==> config.mk <==
export PLATFORM = ihp-sg13g2
export DESIGN_NAME = di_reg_terminal_flat
export DESIGN_NICKNAME = d
export VERILOG_FILES = /design/src/rtl/di_reg_terminal_pkg.sv /design/src/rtl/di_reg_terminal_if.sv /design/src/rtl/di_reg_terminal_wait_timer.sv /design/src/rtl/di_reg_terminal.sv /design/src/flat_wrapper.sv
export SDC_FILE = /design/constraint.sdc
export NUM_CORES = 1
export LEC_CHECK = 0
export BUFFER_PORTS_ARGS = -buffer_cell sg13g2_buf_1
export CORE_UTILIZATION = 46
export CTS_BUF_LIST = sg13g2_buf_4
export CTS_CLUSTER_SIZE = 5
export DETAILED_ROUTE_END_ITERATION = 8
export PLACE_DENSITY = 0.81
export SYNTH_ARGS = -nofsm -noshare
export SYNTH_HDL_FRONTEND = slang
export SYNTH_SLANG_ARGS = --single-unit
==> constraint.sdc <==
create_clock -name ifclk -period 1.55 [get_ports ifclk]
set_input_delay 0.155 -clock ifclk [delete_from_list [all_inputs] [get_ports ifclk]]
set_output_delay 0.155 -clock ifclk [all_outputs]
set_load 0.02 [all_outputs]
==> src/rtl/di_reg_terminal_pkg.sv <==
// di_pkg: shared definitions for the di_reg_terminal register responder.
//   - transfer status codes returned on di_transfer_status
//   - FSM state encoding
//   - len_to_mask(): di_len byte count -> byte-lane write mask
// Optional feature macro used by the design: DI_REG_TERMINAL_TIMEOUT_EN.
package di_pkg;

  localparam logic [15:0] ST_OK       = 16'h0000;
  localparam logic [15:0] ST_BAD_ADDR = 16'h0001;
  localparam logic [15:0] ST_RO       = 16'h0002;
  localparam logic [15:0] ST_BAD_LEN  = 16'h0003;

  typedef enum logic [2:0] {
    S_IDLE,
    S_WAIT_RD,
    S_WAIT_WR,
    S_RDY_RD,
    S_RDY_WR
  } di_state_e;

  // A zero mask marks an illegal length; the caller turns that into ST_BAD_LEN.
  function automatic logic [3:0] len_to_mask(input logic [31:0] len);
    case (len)
      32'd1:   return 4'b0001;
      32'd2:   return 4'b0011;
      32'd4:   return 4'b1111;
      default: return 4'b0000;
    endcase
  endfunction

endpackage

==> src/rtl/di_reg_terminal_if.sv <==
// di_reg_terminal_if: device-interface (di_*) bus between the IO bridge
// (master) and a register terminal (slave).
//   master drives: terminal/register address, length, mode/request/accept
//                  strobes and write data
//   slave drives:  read/write ready, read data and transfer status
interface di_reg_terminal_if;
  logic [15:0] di_term_addr;
  logic [31:0] di_reg_addr;
  logic [31:0] di_len;
  logic        di_read_mode;
  logic        di_read_req;
  logic        di_read;
  logic        di_read_rdy;
  logic [31:0] di_reg_datao;
  logic        di_write_mode;
  logic        di_write;
  logic        di_write_rdy;
  logic [31:0] di_reg_datai;
  logic [15:0] di_transfer_status;

  modport master (
    output di_term_addr, di_reg_addr, di_len, di_read_mode, di_read_req,
           di_read, di_write_mode, di_write, di_reg_datai,
    input  di_read_rdy, di_reg_datao, di_write_rdy, di_transfer_status
  );

  modport slave (
    input  di_term_addr, di_reg_addr, di_len, di_read_mode, di_read_req,
           di_read, di_write_mode, di_write, di_reg_datai,
    output di_read_rdy, di_reg_datao, di_write_rdy, di_transfer_status
  );
endinterface

==> src/rtl/di_reg_terminal_wait_timer.sv <==
// di_wait_timer: loadable down-counter with a done flag.
//   clk, rst_n : clock, asynchronous active-low reset
//   load       : load load_val this cycle (takes priority over counting)
//   load_val   : value to load
//   done       : counter has reached zero (it then holds at zero)
module di_wait_timer #(
  parameter int W = 8
) (
  input  logic         clk,
  input  logic         rst_n,
  input  logic         load,
  input  logic [W-1:0] load_val,
  output logic         done
);

  logic [W-1:0] cnt_q, cnt_d;

  always_comb begin
    cnt_d = cnt_q;
    if (load) begin
      cnt_d = load_val;
    end else if (cnt_q != '0) begin
      cnt_d = cnt_q - 1'b1;
    end
  end

  always_ff @(posedge clk or negedge rst_n) begin
    if (!rst_n) begin
      cnt_q <= '0;
    end else begin
      cnt_q <= cnt_d;
    end
  end

  assign done = (cnt_q == '0);

endmodule

==> src/rtl/di_reg_terminal.sv <==
// di_reg_terminal: register-bank responder at one terminal address on the
// di_* bus. Serves single-word reads/writes with programmable wait states
// and returns a 16-bit transfer status per transaction.
//   ifclk, resetb : clock, asynchronous active-low reset
//   bus           : di_* bus, slave side
//   reg_q         : stored registers, lane i = [32i+31:32i] (RO lanes read 0)
//   ro_d          : read values for read-only registers
//   reg_wr_stb    : one-cycle strobe after a committed write
//   reg_rd_stb    : one-cycle strobe after an accepted read
// Optional feature: define DI_REG_TERMINAL_TIMEOUT_EN to drop an unaccepted
// ready after TIMEOUT_CYCLES and report it in status bit 15 (sticky).
module di_reg_terminal
  import di_pkg::*;
#(
  parameter logic [15:0]          TERM_ADDR      = 16'h0010,
  parameter int                   NUM_REGS       = 8,
  parameter int                   WAIT_STATES    = 2,
  parameter logic [NUM_REGS-1:0]  RO_MASK        = '0,
  parameter int                   TIMEOUT_CYCLES = 1024
) (
  input  logic                     ifclk,
  input  logic                     resetb,
  di_reg_terminal_if.slave         bus,
  output logic [NUM_REGS*32-1:0]   reg_q,
  input  logic [NUM_REGS*32-1:0]   ro_d,
  output logic [NUM_REGS-1:0]      reg_wr_stb,
  output logic [NUM_REGS-1:0]      reg_rd_stb
);

  localparam int AW = $clog2(NUM_REGS);
`ifdef DI_REG_TERMINAL_TIMEOUT_EN
  localparam int TW = 16;
`else
  localparam int TW = 8;
`endif

  di_state_e           state_q, state_d;
  logic [AW-1:0]       idx_q, idx_d;
  logic [3:0]          mask_q, mask_d;
  logic [15:0]         status_q, status_d;
  logic [31:0]         datao_q, datao_d;
  logic [31:0]         regs_q [NUM_REGS];
  logic [31:0]         regs_d [NUM_REGS];
  logic [NUM_REGS-1:0] wr_stb_q, wr_stb_d;
  logic [NUM_REGS-1:0] rd_stb_q, rd_stb_d;
  logic                wmode_q;
  logic                timeout_seen;
  logic                sticky_d;

  logic                tmr_load;
  logic [TW-1:0]       tmr_val;
  logic                tmr_done;

  logic                sel;
  logic                addr_ok;
  logic [AW-1:0]       req_idx;
  logic [3:0]          req_mask;
  logic [15:0]         wr_code;
  logic [AW+4:0]       lane_base;
  logic [31:0]         rd_word;

  di_wait_timer #(.W(TW)) u_timer (
    .clk      (ifclk),
    .rst_n    (resetb),
    .load     (tmr_load),
    .load_val (tmr_val),
    .done     (tmr_done)
  );

  assign sel       = (bus.di_term_addr == TERM_ADDR);
  assign addr_ok   = (bus.di_reg_addr < 32'(NUM_REGS));
  assign req_idx   = bus.di_reg_addr[AW-1:0];
  assign req_mask  = len_to_mask(bus.di_len);
  assign lane_base = {idx_q, 5'b00000};

  // Write status priority: bad address, then read-only, then bad length.
  // Reads always return a full word, so only the address is checked there.
  always_comb begin
    wr_code = ST_OK;
    if (!addr_ok) begin
      wr_code = ST_BAD_ADDR;
    end else if (RO_MASK[req_idx]) begin
      wr_code = ST_RO;
    end else if (req_mask == 4'b0000) begin
      wr_code = ST_BAD_LEN;
    end
  end

  // Read data for the latched index; a bad address yields zero.
  always_comb begin
    rd_word = '0;
    if (status_q == ST_OK) begin
      rd_word = RO_MASK[idx_q] ? ro_d[lane_base +: 32] : regs_q[idx_q];
    end
  end

  // Transaction FSM, register merge and strobe generation.
  always_comb begin
    state_d  = state_q;
    idx_d    = idx_q;
    mask_d   = mask_q;
    status_d = status_q;
    datao_d  = datao_q;
    regs_d   = regs_q;
    wr_stb_d = '0;
    rd_stb_d = '0;
    sticky_d = timeout_seen;
    tmr_load = 1'b0;
    tmr_val  = TW'(WAIT_STATES);

    case (state_q)
      S_IDLE: begin
        if (sel && bus.di_read_req) begin
          state_d  = S_WAIT_RD;
          idx_d    = req_idx;
          status_d = addr_ok ? ST_OK : ST_BAD_ADDR;
          tmr_load = 1'b1;
        end else if (sel && bus.di_write_mode && !wmode_q) begin
          state_d  = S_WAIT_WR;
          idx_d    = req_idx;
          mask_d   = req_mask;
          status_d = wr_code;
          tmr_load = 1'b1;
        end
      end

      S_WAIT_RD: begin
        if (!bus.di_read_mode) begin
          state_d = S_IDLE;
        end else if (tmr_done) begin
          state_d  = S_RDY_RD;
          datao_d  = rd_word;
`ifdef DI_REG_TERMINAL_TIMEOUT_EN
          tmr_load = 1'b1;
          tmr_val  = TW'(TIMEOUT_CYCLES - 1);
`endif
        end
      end

      S_WAIT_WR: begin
        if (!bus.di_write_mode) begin
          state_d = S_IDLE;
        end else if (tmr_done) begin
          state_d  = S_RDY_WR;
`ifdef DI_REG_TERMINAL_TIMEOUT_EN
          tmr_load = 1'b1;
          tmr_val  = TW'(TIMEOUT_CYCLES - 1);
`endif
        end
      end

      S_RDY_RD: begin
        if (!bus.di_read_mode) begin
          state_d = S_IDLE;
        end else if (bus.di_read) begin
          state_d = S_IDLE;
          if (status_q == ST_OK) begin
            rd_stb_d[idx_q] = 1'b1;
          end
`ifdef DI_REG_TERMINAL_TIMEOUT_EN
        end else if (tmr_done) begin
          state_d  = S_IDLE;
          sticky_d = 1'b1;
`endif
        end
      end

      S_RDY_WR: begin
        if (!bus.di_write_mode) begin
          state_d = S_IDLE;
        end else if (bus.di_write) begin
          state_d = S_IDLE;
          if (status_q == ST_OK) begin
            for (int b = 0; b < 4; b++) begin
              if (mask_q[b]) begin
                regs_d[idx_q][b*8 +: 8] = bus.di_reg_datai[b*8 +: 8];
              end
            end
            wr_stb_d[idx_q] = 1'b1;
            if (idx_q == '0) begin
              sticky_d = 1'b0;
            end
          end
`ifdef DI_REG_TERMINAL_TIMEOUT_EN
        end else if (tmr_done) begin
          state_d  = S_IDLE;
          sticky_d = 1'b1;
`endif
        end
      end

      default: state_d = S_IDLE;
    endcase
  end

  always_ff @(posedge ifclk or negedge resetb) begin
    if (!resetb) begin
      state_q  <= S_IDLE;
      idx_q    <= '0;
      mask_q   <= '0;
      status_q <= ST_OK;
      datao_q  <= '0;
      regs_q   <= '{default: '0};
      wr_stb_q <= '0;
      rd_stb_q <= '0;
      wmode_q  <= 1'b0;
    end else begin
      state_q  <= state_d;
      idx_q    <= idx_d;
      mask_q   <= mask_d;
      status_q <= status_d;
      datao_q  <= datao_d;
      regs_q   <= regs_d;
      wr_stb_q <= wr_stb_d;
      rd_stb_q <= rd_stb_d;
      wmode_q  <= bus.di_write_mode;
    end
  end

`ifdef DI_REG_TERMINAL_TIMEOUT_EN
  logic sticky_q;
  always_ff @(posedge ifclk or negedge resetb) begin
    if (!resetb) begin
      sticky_q <= 1'b0;
    end else begin
      sticky_q <= sticky_d;
    end
  end
  assign timeout_seen = sticky_q;
`else
  assign timeout_seen = 1'b0;
`endif

  for (genvar i = 0; i < NUM_REGS; i++) begin : g_lanes
    assign reg_q[i*32 +: 32] = regs_q[i];
  end

  assign bus.di_read_rdy        = (state_q == S_RDY_RD);
  assign bus.di_write_rdy       = (state_q == S_RDY_WR);
  assign bus.di_reg_datao       = datao_q;
  assign bus.di_transfer_status = {status_q[15] | timeout_seen, status_q[14:0]};
  assign reg_wr_stb             = wr_stb_q;
  assign reg_rd_stb             = rd_stb_q;

endmodule

==> src/flat_wrapper.sv <==
// flat-port wrapper written by rule: the top's interface ports become plain ports
module di_reg_terminal_flat import di_pkg::*;
#(
  parameter logic [15:0]          TERM_ADDR      = 16'h0010,
  parameter int                   NUM_REGS       = 8,
  parameter int                   WAIT_STATES    = 2,
  parameter logic [NUM_REGS-1:0]  RO_MASK        = '0,
  parameter int                   TIMEOUT_CYCLES = 1024
)
  (ifclk, resetb, reg_q, ro_d, reg_wr_stb, reg_rd_stb, bus_di_term_addr, bus_di_reg_addr, bus_di_len, bus_di_read_mode, bus_di_read_req, bus_di_read, bus_di_write_mode, bus_di_write, bus_di_reg_datai, bus_di_read_rdy, bus_di_reg_datao, bus_di_write_rdy, bus_di_transfer_status);
  di_reg_terminal_if bus_i ();
  input  logic ifclk;
  input  logic resetb;
  output logic [NUM_REGS*32-1:0] reg_q;
  input  logic [NUM_REGS*32-1:0] ro_d;
  output logic [NUM_REGS-1:0] reg_wr_stb;
  output logic [NUM_REGS-1:0] reg_rd_stb;
  input wire logic [$bits(bus_i.di_term_addr)-1:0] bus_di_term_addr;
  input wire logic [$bits(bus_i.di_reg_addr)-1:0] bus_di_reg_addr;
  input wire logic [$bits(bus_i.di_len)-1:0] bus_di_len;
  input wire logic [$bits(bus_i.di_read_mode)-1:0] bus_di_read_mode;
  input wire logic [$bits(bus_i.di_read_req)-1:0] bus_di_read_req;
  input wire logic [$bits(bus_i.di_read)-1:0] bus_di_read;
  input wire logic [$bits(bus_i.di_write_mode)-1:0] bus_di_write_mode;
  input wire logic [$bits(bus_i.di_write)-1:0] bus_di_write;
  input wire logic [$bits(bus_i.di_reg_datai)-1:0] bus_di_reg_datai;
  output wire logic [$bits(bus_i.di_read_rdy)-1:0] bus_di_read_rdy;
  output wire logic [$bits(bus_i.di_reg_datao)-1:0] bus_di_reg_datao;
  output wire logic [$bits(bus_i.di_write_rdy)-1:0] bus_di_write_rdy;
  output wire logic [$bits(bus_i.di_transfer_status)-1:0] bus_di_transfer_status;
  assign bus_i.di_term_addr = bus_di_term_addr;
  assign bus_i.di_reg_addr = bus_di_reg_addr;
  assign bus_i.di_len = bus_di_len;
  assign bus_i.di_read_mode = bus_di_read_mode;
  assign bus_i.di_read_req = bus_di_read_req;
  assign bus_i.di_read = bus_di_read;
  assign bus_i.di_write_mode = bus_di_write_mode;
  assign bus_i.di_write = bus_di_write;
  assign bus_i.di_reg_datai = bus_di_reg_datai;
  assign bus_di_read_rdy = bus_i.di_read_rdy;
  assign bus_di_reg_datao = bus_i.di_reg_datao;
  assign bus_di_write_rdy = bus_i.di_write_rdy;
  assign bus_di_transfer_status = bus_i.di_transfer_status;
  di_reg_terminal #(.TERM_ADDR(TERM_ADDR), .NUM_REGS(NUM_REGS), .WAIT_STATES(WAIT_STATES), .RO_MASK(RO_MASK), .TIMEOUT_CYCLES(TIMEOUT_CYCLES)) u_core (.ifclk(ifclk), .resetb(resetb), .bus(bus_i), .reg_q(reg_q), .ro_d(ro_d), .reg_wr_stb(reg_wr_stb), .reg_rd_stb(reg_rd_stb));
endmodule
==> results.json, run 1 <==
{
  "core-area_sq_um": 58900,
  "synth_xor_area_frac": 0.00212,
  "clock-root-buffer": "buf_4",
  "cp.arrival_ns": 1.77,
  "yosys_most_used_dff": "dfrbpq_1",
  "yosysWarningCount": 1,
  "whs_ns": 0.0372,
  "grt_usage": 0.127,
  "fin_worst_skew_ns": 0.0149,
  "post-route-util": 0.565,
  "cpMostUsedCell": "and2_1",
  "cp-end-kind": "flip-flop",
  "drv_fanout": 1,
  "hold_violations": 0,
  "ys_seq_elements": 324,
  "dp.cells": 1673,
  "diodes": 0,
  "initial_utilization": 0.465,
  "dieHeight_um": 279,
  "drv_slew": 0,
  "tightest_slew_ns": 0.381,
  "io_buffers": 426,
  "routedWlPerCell_um": 42.5,
  "critPathLaunchType": "flip-flop",
  "synth_common_cells": "dfrbpq_1, mux2_1, a22oi_1",
  "ios": 697,
  "first_global_vias": 12300,
  "yosysTopAreaCell": "dfrbpq_1",
  "setup_viol": 0,
  "nFillCells": 3003,
  "yosysMostFrequentCell": "dfrbpq_1",
  "area_growth_pct": 21.4,
  "routed-via-count": 12200,
  "crit_path_cell_trace": "and2_1 > and2_1 > buf_4 > nand2_2 > buf_8 > mux2_1",
  "cts_made_buffers": 83,
  "synth.area.top_cells": "dfrbpq_1, mux2_1, a22oi_1",
  "cts_tree": "built",
  "cts_num_sinks": 324,
  "status": "complete, but fails checks",
  "post-route-period-util": 0.948,
  "critPathMaxFanout": 8,
  "antenna_found_initial": 0,
  "routed_wl_um": 78600,
  "h-tree-depth": 4,
  "drive_gt1_frac": 0.126,
  "num_rows": 64,
  "viasPerCell": 6.61,
  "syn_inst": 1191,
  "drt-pass1-iter-count": 5,
  "synth_top_area_frac": 0.579,
  "synth_compound_area_frac": 0.0682,
  "seq_area_frac_synth": 0.579,
  "clockBufferDepth": 3,
  "die_w_um": 279,
  "critPathKind": "reg -> reg",
  "crit_required_ns": 1.85,
  "synth_cell_types": 37,
  "hp-class": "in -> reg",
  "clk_latency_ns": 0.43,
  "yosys.area_share.simple": 0.0787,
  "drc": 0,
  "synth.cell_area_sq_um": 27400,
  "maxCapViolCount": 0,
  "grt_pass1_wl_um": 109000,
  "slowest_delay_ns": 0.30,
  "max_slew_margin": 0.848,
  "nets": 2205,
  "synthMuxAreaShare": 0.206,
  "nWellTaps": 0,
  "clock.fmax_mhz": 681,
  "globalRouteOverflowTotal": 0,
  "drtAntennaViolNets": 0,
  "total_power_mw": 16.1,
  "cp_slowest_cell": "dfrbpq_1",
  "final_cells": 1848,
  "worst_ir_drop_vdd_mv": 6.51,
  "dieArea_sq_um": 77900,
  "drtIter0Drc": 938,
  "cellPowerDensity_nw_per_um2": 485,
  "synth_comb_area_leader": "multiplexers",
  "violations": "max-fanout violations",
  "p_leak_nw": 1820,
  "dp_hpwl_um": 61200,
  "grt_max_degree": 17,
  "gp_congestion": 0.620,
  "post-route-min-period_ns": 1.47,
  "clkTransAtPathRegs_ns": 0.04,
  "synth.avg_cell_area_sq_um": 23.0
}
[through the flow]
stage / area, sq um / setup TNS [ns] / worst slack [ns]
3_3_place_gp: 30700 / 0 / 0.0114
5_1_grt: 33300 / -0.00200 / -0.00200
2_1_floorplan: 27500 / 0 / 0.302
3_5_place_dp: 30700 / -0.0702 / -0.0152
4_1_cts: 32600 / 0 / 0.00231
6_report: 33300 / 0 / 0.0805
[worst max-delay path: cells and delay by family, from the launching register on]
kind | cells | cell delay [ns]
multiplexers | 1 | 0.14
flip-flops | 1 | 0.30
AND/OR/NAND/NOR | 3 | 0.56
buffers and inverters | 2 | 0.35
[flip-flops by register name, indices dropped and copies added (netlist names)]
signal / count
u_core.bus.di_reg_datao: 32
u_core.idx_q: 3
u_core.mask_q: 3
u_core.reg_q: 256
u_core.reg_rd_stb: 8
u_core.reg_wr_stb: 8
u_core.state_q: 3
u_core.status_q: 2
u_core.u_timer.cnt_q: 8
u_core.wmode_q: 1
[layer usage]
| layer | GRT usage | wire [um] | up-vias |
|---|---|---|---|
| Metal3 | 0.205 | 35700 | 413 |
| Metal1 | - | - | 5818 |
| Metal5 | 0 | 0 | - |
| Metal2 | 0.305 | 39200 | 5982 |
| Metal4 | 0.00819 | 3710 | 0 |
[report_power, final]
group	internal, mW	total (mW)	switching (mW)
clock network	2.29	4.41	2.11
registers	11.3	11.3	0.0295
logic	0.155	0.404	0.248
[cell families after synthesis]
logic type,Yosys count
DFF,324
muxes,304
AOI/OAI and AO/OA,177
buffers and inverters,155
other,1
and+or+nand+nor,226
xor gates and xnor gates,4
[layout make-up]
class                      instances  area [sq um]  area share
timing repair buffer             679          6010       0.181
clock inverter                     6          32.7    0.000982
multi-input combinational        711          9740       0.293
sequential                       324         15900       0.477
clock buffer                      97          1410      0.0423
inverter                          17          92.5     0.00278
tie                               14           102     0.00305
[worst paths after layout]
path	startpoint	endpoint	slack, ns	cells past startpoint
worst max-delay path	u_core.idx_q[2]	u_core.reg_q[174]	0.08	6
worst min-delay path	bus_di_reg_datai[8]	u_core.reg_q[40]	0.04	2
worst max register to register	u_core.idx_q[2]	u_core.reg_q[174]	0.08	6
worst min register to register	u_core.bus.di_reg_datao[25]	u_core.bus.di_reg_datao[25]	0.28	2
max in group asynchronous	resetb	u_core.idx_q[2]	0.85	4
min in group asynchronous	resetb	u_core.reg_q[123]	0.13	2
[timing repair]
item | 4_1_cts | 5_1_grt
endpoints found under the hold margin | 78 | 59
endpoints found under the setup margin | 35 | 153
gates resized for setup | 0 | 8
setup buffers | 9 | 24
hold buffers | 24 | 15
gates cloned | 0 | 0
pin swaps | 6 | 12
[cell usage in the layout, fill, tap and decap left out, types with 5 or more instances in the layout]
| master | Yosys | layout |
|---|---|---|
| a22oi_1 | 79 | 79 |
| and4_1 | 9 | 9 |
| mux4_1 | 7 | 7 |
| buf_2 | 25 | 39 |
| nand2b_1 | 13 | 13 |
| a21oi_1 | 31 | 31 |
| o21ai_1 | 44 | 44 |
| buf_1 | 66 | 545 |
| a221oi_1 | 16 | 16 |
| a21oi_2 | 5 | 5 |
| nor2b_1 | 20 | 19 |
| inv_1 | 17 | 23 |
| nand2_1 | 26 | 26 |
| nand3_1 | 5 | 5 |
| and2_1 | 12 | 12 |
| tielo | 1 | 14 |
| nor2_1 | 45 | 45 |
| nand4_1 | 9 | 9 |
| nand2_2 | 25 | 25 |
| buf_8 | 26 | 28 |
| dfrbpq_1 | 324 | 324 |
| nor4_1 | 22 | 22 |
| nor3_1 | 17 | 17 |
| dlygate4sd3_1 | 0 | 39 |
| buf_4 | 19 | 125 |
| mux2_1 | 297 | 297 |
Note: power is estimated with default switching activity, not from simulation.
==> run 2, diff against run 1 <==
--- a/config.mk
+++ b/config.mk
@@ -11,6 +11,7 @@
 export CTS_CLUSTER_SIZE = 5
 export DETAILED_ROUTE_END_ITERATION = 8
 export PLACE_DENSITY = 0.81
+export SETUP_SLACK_MARGIN = 0.5
 export SYNTH_ARGS = -nofsm -noshare
 export SYNTH_HDL_FRONTEND = slang
 export SYNTH_SLANG_ARGS = --single-unit
==> results.json, run 2 (synthesized netlist as in run 1, its figures left out) <==
{
  "status": "complete, but fails checks",
  "violations": "max-fanout violations",
  "critPathLaunchType": "flip-flop",
  "crit_required_ns": 1.84,
  "hp-class": "in -> reg",
  "critPathMaxFanout": 7,
  "nFillCells": 2823,
  "whs_ns": 0.0417,
  "cp-end-kind": "flip-flop",
  "dieHeight_um": 279,
  "final_common_cell": "buf_1",
  "worst_ir_drop_vdd_mv": 7.50,
  "drive_gt1_frac": 0.190,
  "tightest_slew_ns": 0.337,
  "die_w_um": 279,
  "grt_usage": 0.126,
  "largest_register_ffs": 256,
  "routed-via-count": 12300,
  "globalRouteOverflowTotal": 0,
  "grt_max_degree": 17,
  "post-route-min-period_ns": 1.38,
  "io_buffers": 426,
  "drv_slew": 0,
  "clockBufferDepth": 3,
  "drv_fanout": 1,
  "dieArea_sq_um": 77900,
  "drc": 0,
  "clock-root-buffer": "buf_4",
  "critPathKind": "reg -> reg",
  "fin_setup_tns_ns": 0,
  "drtAntennaViolNets": 0,
  "setup_viol": 0,
  "routed_wl_um": 78800,
  "path_buf_inv": 3,
  "grt_pass1_wl_um": 109000,
  "cellPowerDensity_nw_per_um2": 458,
  "area_growth_pct": 29.3,
  "cp.arrival_ns": 1.66,
  "p_leak_nw": 1750,
  "hold_violations": 0,
  "diodes": 0,
  "cp_slowest_cell": "dfrbpq_2",
  "clock.fmax_mhz": 727,
  "first_global_vias": 12600,
  "crit_path_cell_trace": "buf_4 > buf_2 > and2_2 > buf_1 > a22oi_1 > nor2_1 > a21oi_1 > a21oi_2",
  "rsz0062_at_grt": "yes",
  "num_rows": 64,
  "cts_made_buffers": 83,
  "initial_utilization": 0.465,
  "drtIter0Drc": 839,
  "slowest_delay_ns": 0.23,
  "dp_hpwl_um": 60500,
  "cts_num_sinks": 324,
  "core-area_sq_um": 58900,
  "fin_worst_skew_ns": 0.0235,
  "dpl_cell_area_sq_um": 30800,
  "total_power_mw": 16.2,
  "nets": 2268,
  "clkTransAtPathRegs_ns": 0.04,
  "viasPerCell": 6.45,
  "cts_tree": "built",
  "finalInstanceArea_sq_um": 35400,
  "layout_common_cells": "buf_1, dfrbpq_1, mux2_1, buf_4",
  "routedWlPerCell_um": 41.2,
  "max_slew_margin": 0.866,
  "h-tree-depth": 4,
  "post-route-period-util": 0.888,
  "nWellTaps": 0,
  "gp_congestion": 0.604,
  "maxCapViolCount": 0,
  "antenna_found_initial": 0,
  "ios": 697,
  "drt-pass1-iter-count": 5,
  "critPathTopFamily": "buffers and inverters",
  "clk_latency_ns": 0.43
}
[run 2: routing by layer]
metal   GRT usage  up-vias  wire, um
Metal5          0        -        34
Metal4    0.00753        3      3590
Metal3      0.214      455     37400
Metal2      0.290     5938     37800
Metal1          -     5945         -
[run 2: report_power, final]
| group | total, mW | internal, mW | switching [mW] |
|---|---|---|---|
| sequential | 11.3 | 11.3 | 0.0347 |
| combinational | 0.423 | 0.166 | 0.257 |
| clock | 4.44 | 2.29 | 2.15 |
| total | 16.2 | 13.8 | 2.44 |
[run 2: through the flow]
stage          instances  utilization  setup slack [ns]
2_1_floorplan       1204            -             0.305
3_3_place_gp        1687        0.523            0.0143
3_5_place_dp        1689        0.523           0.00221
4_1_cts             1882        0.587             0.217
5_1_grt             1912        0.602             0.126
6_report            1912        0.602             0.174
[run 2: worst register-to-register path: stages, from the launching register on]
cell      delay [ns]
dfrbpq_2        0.23
buf_4           0.14
buf_2           0.16
and2_2          0.22
buf_1           0.17
a22oi_1         0.10
nor2_1          0.08
a21oi_1         0.06
a21oi_2         0.08
[run 2: final cells by class]
class                      instances  area [sq um]  area share
clock buffer                      97          1410      0.0398
clock inverter                     7          39.9     0.00113
inverter                          17           103     0.00292
multi-input combinational        711          9900       0.279
sequential                       324         15900       0.449
tie                               14           102     0.00287
timing repair buffer             742          7970       0.225
[run 2: final timing paths]
| path | cells past startpoint | endpoint | slack (ns) | from |
|---|---|---|---|---|
| hold / removal | 2 | u_core.reg_q[184] | 0.04 | bus_di_reg_datai[24] |
| hold reg to reg | 2 | u_core.bus.di_reg_datao[8] | 0.29 | u_core.bus.di_reg_datao[8] |
| setup / recovery | 8 | u_core.bus.di_reg_datao[21] | 0.17 | u_core.idx_q[2] |
| setup reg to reg | 8 | u_core.bus.di_reg_datao[21] | 0.17 | u_core.idx_q[2] |
| min in group asynchronous | 2 | u_core.reg_q[182] | 0.25 | resetb |
| max in group asynchronous | 6 | u_core.reg_q[219] | 0.61 | resetb |
[run 2: repair_timing]
item	4_1_cts	5_1_grt
setup buffers	75	10
setup endpoints to repair	316	321
hold buffers	14	20
pin swaps	32	14
cloned	0	0
gates resized for setup	197	58
hold endpoints to repair	44	88
==> run 3, diff against run 2 <==
--- a/config.mk
+++ b/config.mk
@@ -6,6 +6,7 @@
 export NUM_CORES = 1
 export LEC_CHECK = 0
 export BUFFER_PORTS_ARGS = -buffer_cell sg13g2_buf_1
+export CORE_ASPECT_RATIO = 0.8
 export CORE_UTILIZATION = 46
 export CTS_BUF_LIST = sg13g2_buf_4
 export CTS_CLUSTER_SIZE = 5
==> results.json, run 3 (synthesized netlist as in run 1, its figures left out) <==
{
  "max_slew_margin": 0.870,
  "maxCapViolCount": 0,
  "rr_startpoint": "u_core.state_q[0]",
  "status": "complete, but fails checks",
  "cp-end-kind": "flip-flop",
  "cp_slowest_cell": "dfrbpq_2",
  "intPower_mw": 13.8,
  "io_buffers": 426,
  "viasPerCell": 6.53,
  "nets": 2302,
  "cellPowerDensity_nw_per_um2": 449,
  "critPathKind": "reg -> reg",
  "post-route-min-period_ns": 1.33,
  "endpoint": "u_core.reg_q[111]",
  "dpl_cell_area_sq_um": 30600,
  "clk_latency_ns": 0.47,
  "die_w_um": 308,
  "h-tree-depth": 4,
  "dieArea_sq_um": 78000,
  "clkTransAtPathRegs_ns": 0.04,
  "cts_num_sinks": 324,
  "slowest_delay_ns": 0.21,
  "clkPwrFrac": 0.274,
  "wl_metal4_um": 3780,
  "routed_wl_um": 81300,
  "fin_worst_skew_ns": 0.0287,
  "routed-via-count": 12700,
  "clock.fmax_mhz": 754,
  "globalRouteOverflowTotal": 0,
  "nWellTaps": 0,
  "largest_register_ffs": 256,
  "critPathTopFamily": "buffers and inverters",
  "hp-class": "in -> reg",
  "reg2reg_setup_slack_ns": 0.22,
  "grt_pass1_wl_um": 112000,
  "seqPwrFrac": 0.696,
  "critPathMaxFanout": 8,
  "drt-pass1-iter-count": 5,
  "layout_common_cells": "buf_1, dfrbpq_1, mux2_1, buf_2, buf_4",
  "post-route-period-util": 0.856,
  "worst_ir_drop_vdd_mv": 10.6,
  "drtAntennaViolNets": 0,
  "p_leak_nw": 1700,
  "tightest_slew_ns": 0.325,
  "drv_slew": 0,
  "cp.arrival_ns": 1.66,
  "core-area_sq_um": 58600,
  "drive_gt1_frac": 0.248,
  "ios": 697,
  "cpMostUsedCell": "buf_8",
  "nFillCells": 2786,
  "num_rows": 57,
  "area_growth_pct": 32.3,
  "cts_tree": "built",
  "drc": 0,
  "clockBufferDepth": 3,
  "initial_utilization": 0.467,
  "grt_max_degree": 17,
  "whs_ns": 0.0380,
  "crit_cells": 9,
  "r2r_end": "u_core.reg_q[111]",
  "drtIter0Drc": 848,
  "crit_path_cell_trace": "nor2b_1 > nand4_1 > buf_2 > buf_8 > nor2_2 > buf_8 > nand2_2 > buf_8 > mux2_1",
  "critPathLaunchType": "flip-flop",
  "rsz0062_at_grt": "yes",
  "dp_hpwl_um": 60700,
  "gp_congestion": 0.613,
  "violations": "max-fanout violations",
  "switching_power_mw": 2.47,
  "dieHeight_um": 253,
  "drv_fanout": 1,
  "path_buf_inv": 4,
  "pwr-share-comb": 0.030,
  "metal2_length_um": 40600,
  "hold_violations": 0,
  "cts_made_buffers": 83,
  "reg2reg_depth": 9,
  "clock-root-buffer": "buf_4",
  "metal3_length_um": 37000,
  "diodes": 0,
  "final_common_cell": "buf_1",
  "crit_required_ns": 1.88,
  "first_global_vias": 12800,
  "swShare": 0.152,
  "setup_viol": 0,
  "finalInstanceArea_sq_um": 36200,
  "grt_usage": 0.129,
  "crit_start": "u_core.state_q[0]",
  "antenna_found_initial": 0,
  "routedWlPerCell_um": 41.8
}
-- run 3: power groups by stage --
stage	logic (mW)	clock network (mW)	registers (mW)
detailed placement	0.336	0	11.5
global route	0.517	4.81	11.3
CTS	0.418	4.41	11.3
finish	0.482	4.47	11.3
global placement	0.322	0	11.5
floorplan	0.121	0	11.5
-- run 3: worst min-delay path by stage --
stage / startpoint / endpoint / depth (start not counted)
2_1_floorplan: bus_di_write_mode / u_core.wmode_q / 0
3_3_place_gp: u_core.bus.di_reg_datao[4] / u_core.bus.di_reg_datao[4] / 2
3_5_place_dp: u_core.bus.di_reg_datao[4] / u_core.bus.di_reg_datao[4] / 2
4_1_cts: bus_di_reg_addr[20] / u_core.status_q[1] / 6
5_1_grt: bus_di_reg_addr[12] / u_core.status_q[1] / 6
6_report: bus_di_reg_addr[12] / u_core.status_q[1] / 6
-- run 3: final cells by class --
cell class | count | area, sq um | share of cell area
clock inverters | 9 | 56.2 | 0.00155
clock buffers | 97 | 1410 | 0.0388
multi-input cells | 711 | 9920 | 0.274
tie cells | 14 | 102 | 0.00280
flip-flops and latches | 324 | 15900 | 0.439
repair buffers | 776 | 8740 | 0.241
inverters | 17 | 99.8 | 0.00275
-- run 3: repair_timing --
action	CTS	global route
setup buffers	78	9
pin swaps	41	17
hold buffers	46	24
hold endpoints to repair	183	47
endpoints found under the setup margin	321	431
resized for setup	247	160
-- run 3: worst min-delay path: stages --
cell and delay [ns]:
buf_1 0.06, nor4_1 0.05, nand4_1 0.06, nor2_1 0.05, nand2b_1 0.04, o21ai_1 0.05
-- run 3: layer usage --
layer / track usage / share of wire / vias up
Metal3: 0.214 / 0.45 / 552
Metal1: - / - / 6013
Metal5: 0 / 0.00043 / -
Metal2: 0.308 / 0.50 / 6144
Metal4: 0.00253 / 0.047 / 13
-- run 3: metrics by stage --
stage / worst slack (ns) / setup TNS [ns] / utilization / cells / total power [mW]
6_report: 0.223 / 0 / 0.618 / 1948 / 16.3
3_5_place_dp: -0.0384 / -0.565 / 0.523 / 1685 / 11.8
4_1_cts: 0.261 / 0 / 0.602 / 1915 / 16.2
5_1_grt: 0.147 / 0 / 0.618 / 1948 / 16.7
3_3_place_gp: -0.0230 / -0.120 / 0.523 / 1685 / 11.8
2_1_floorplan: 0.305 / 0 / - / 1204 / 11.6
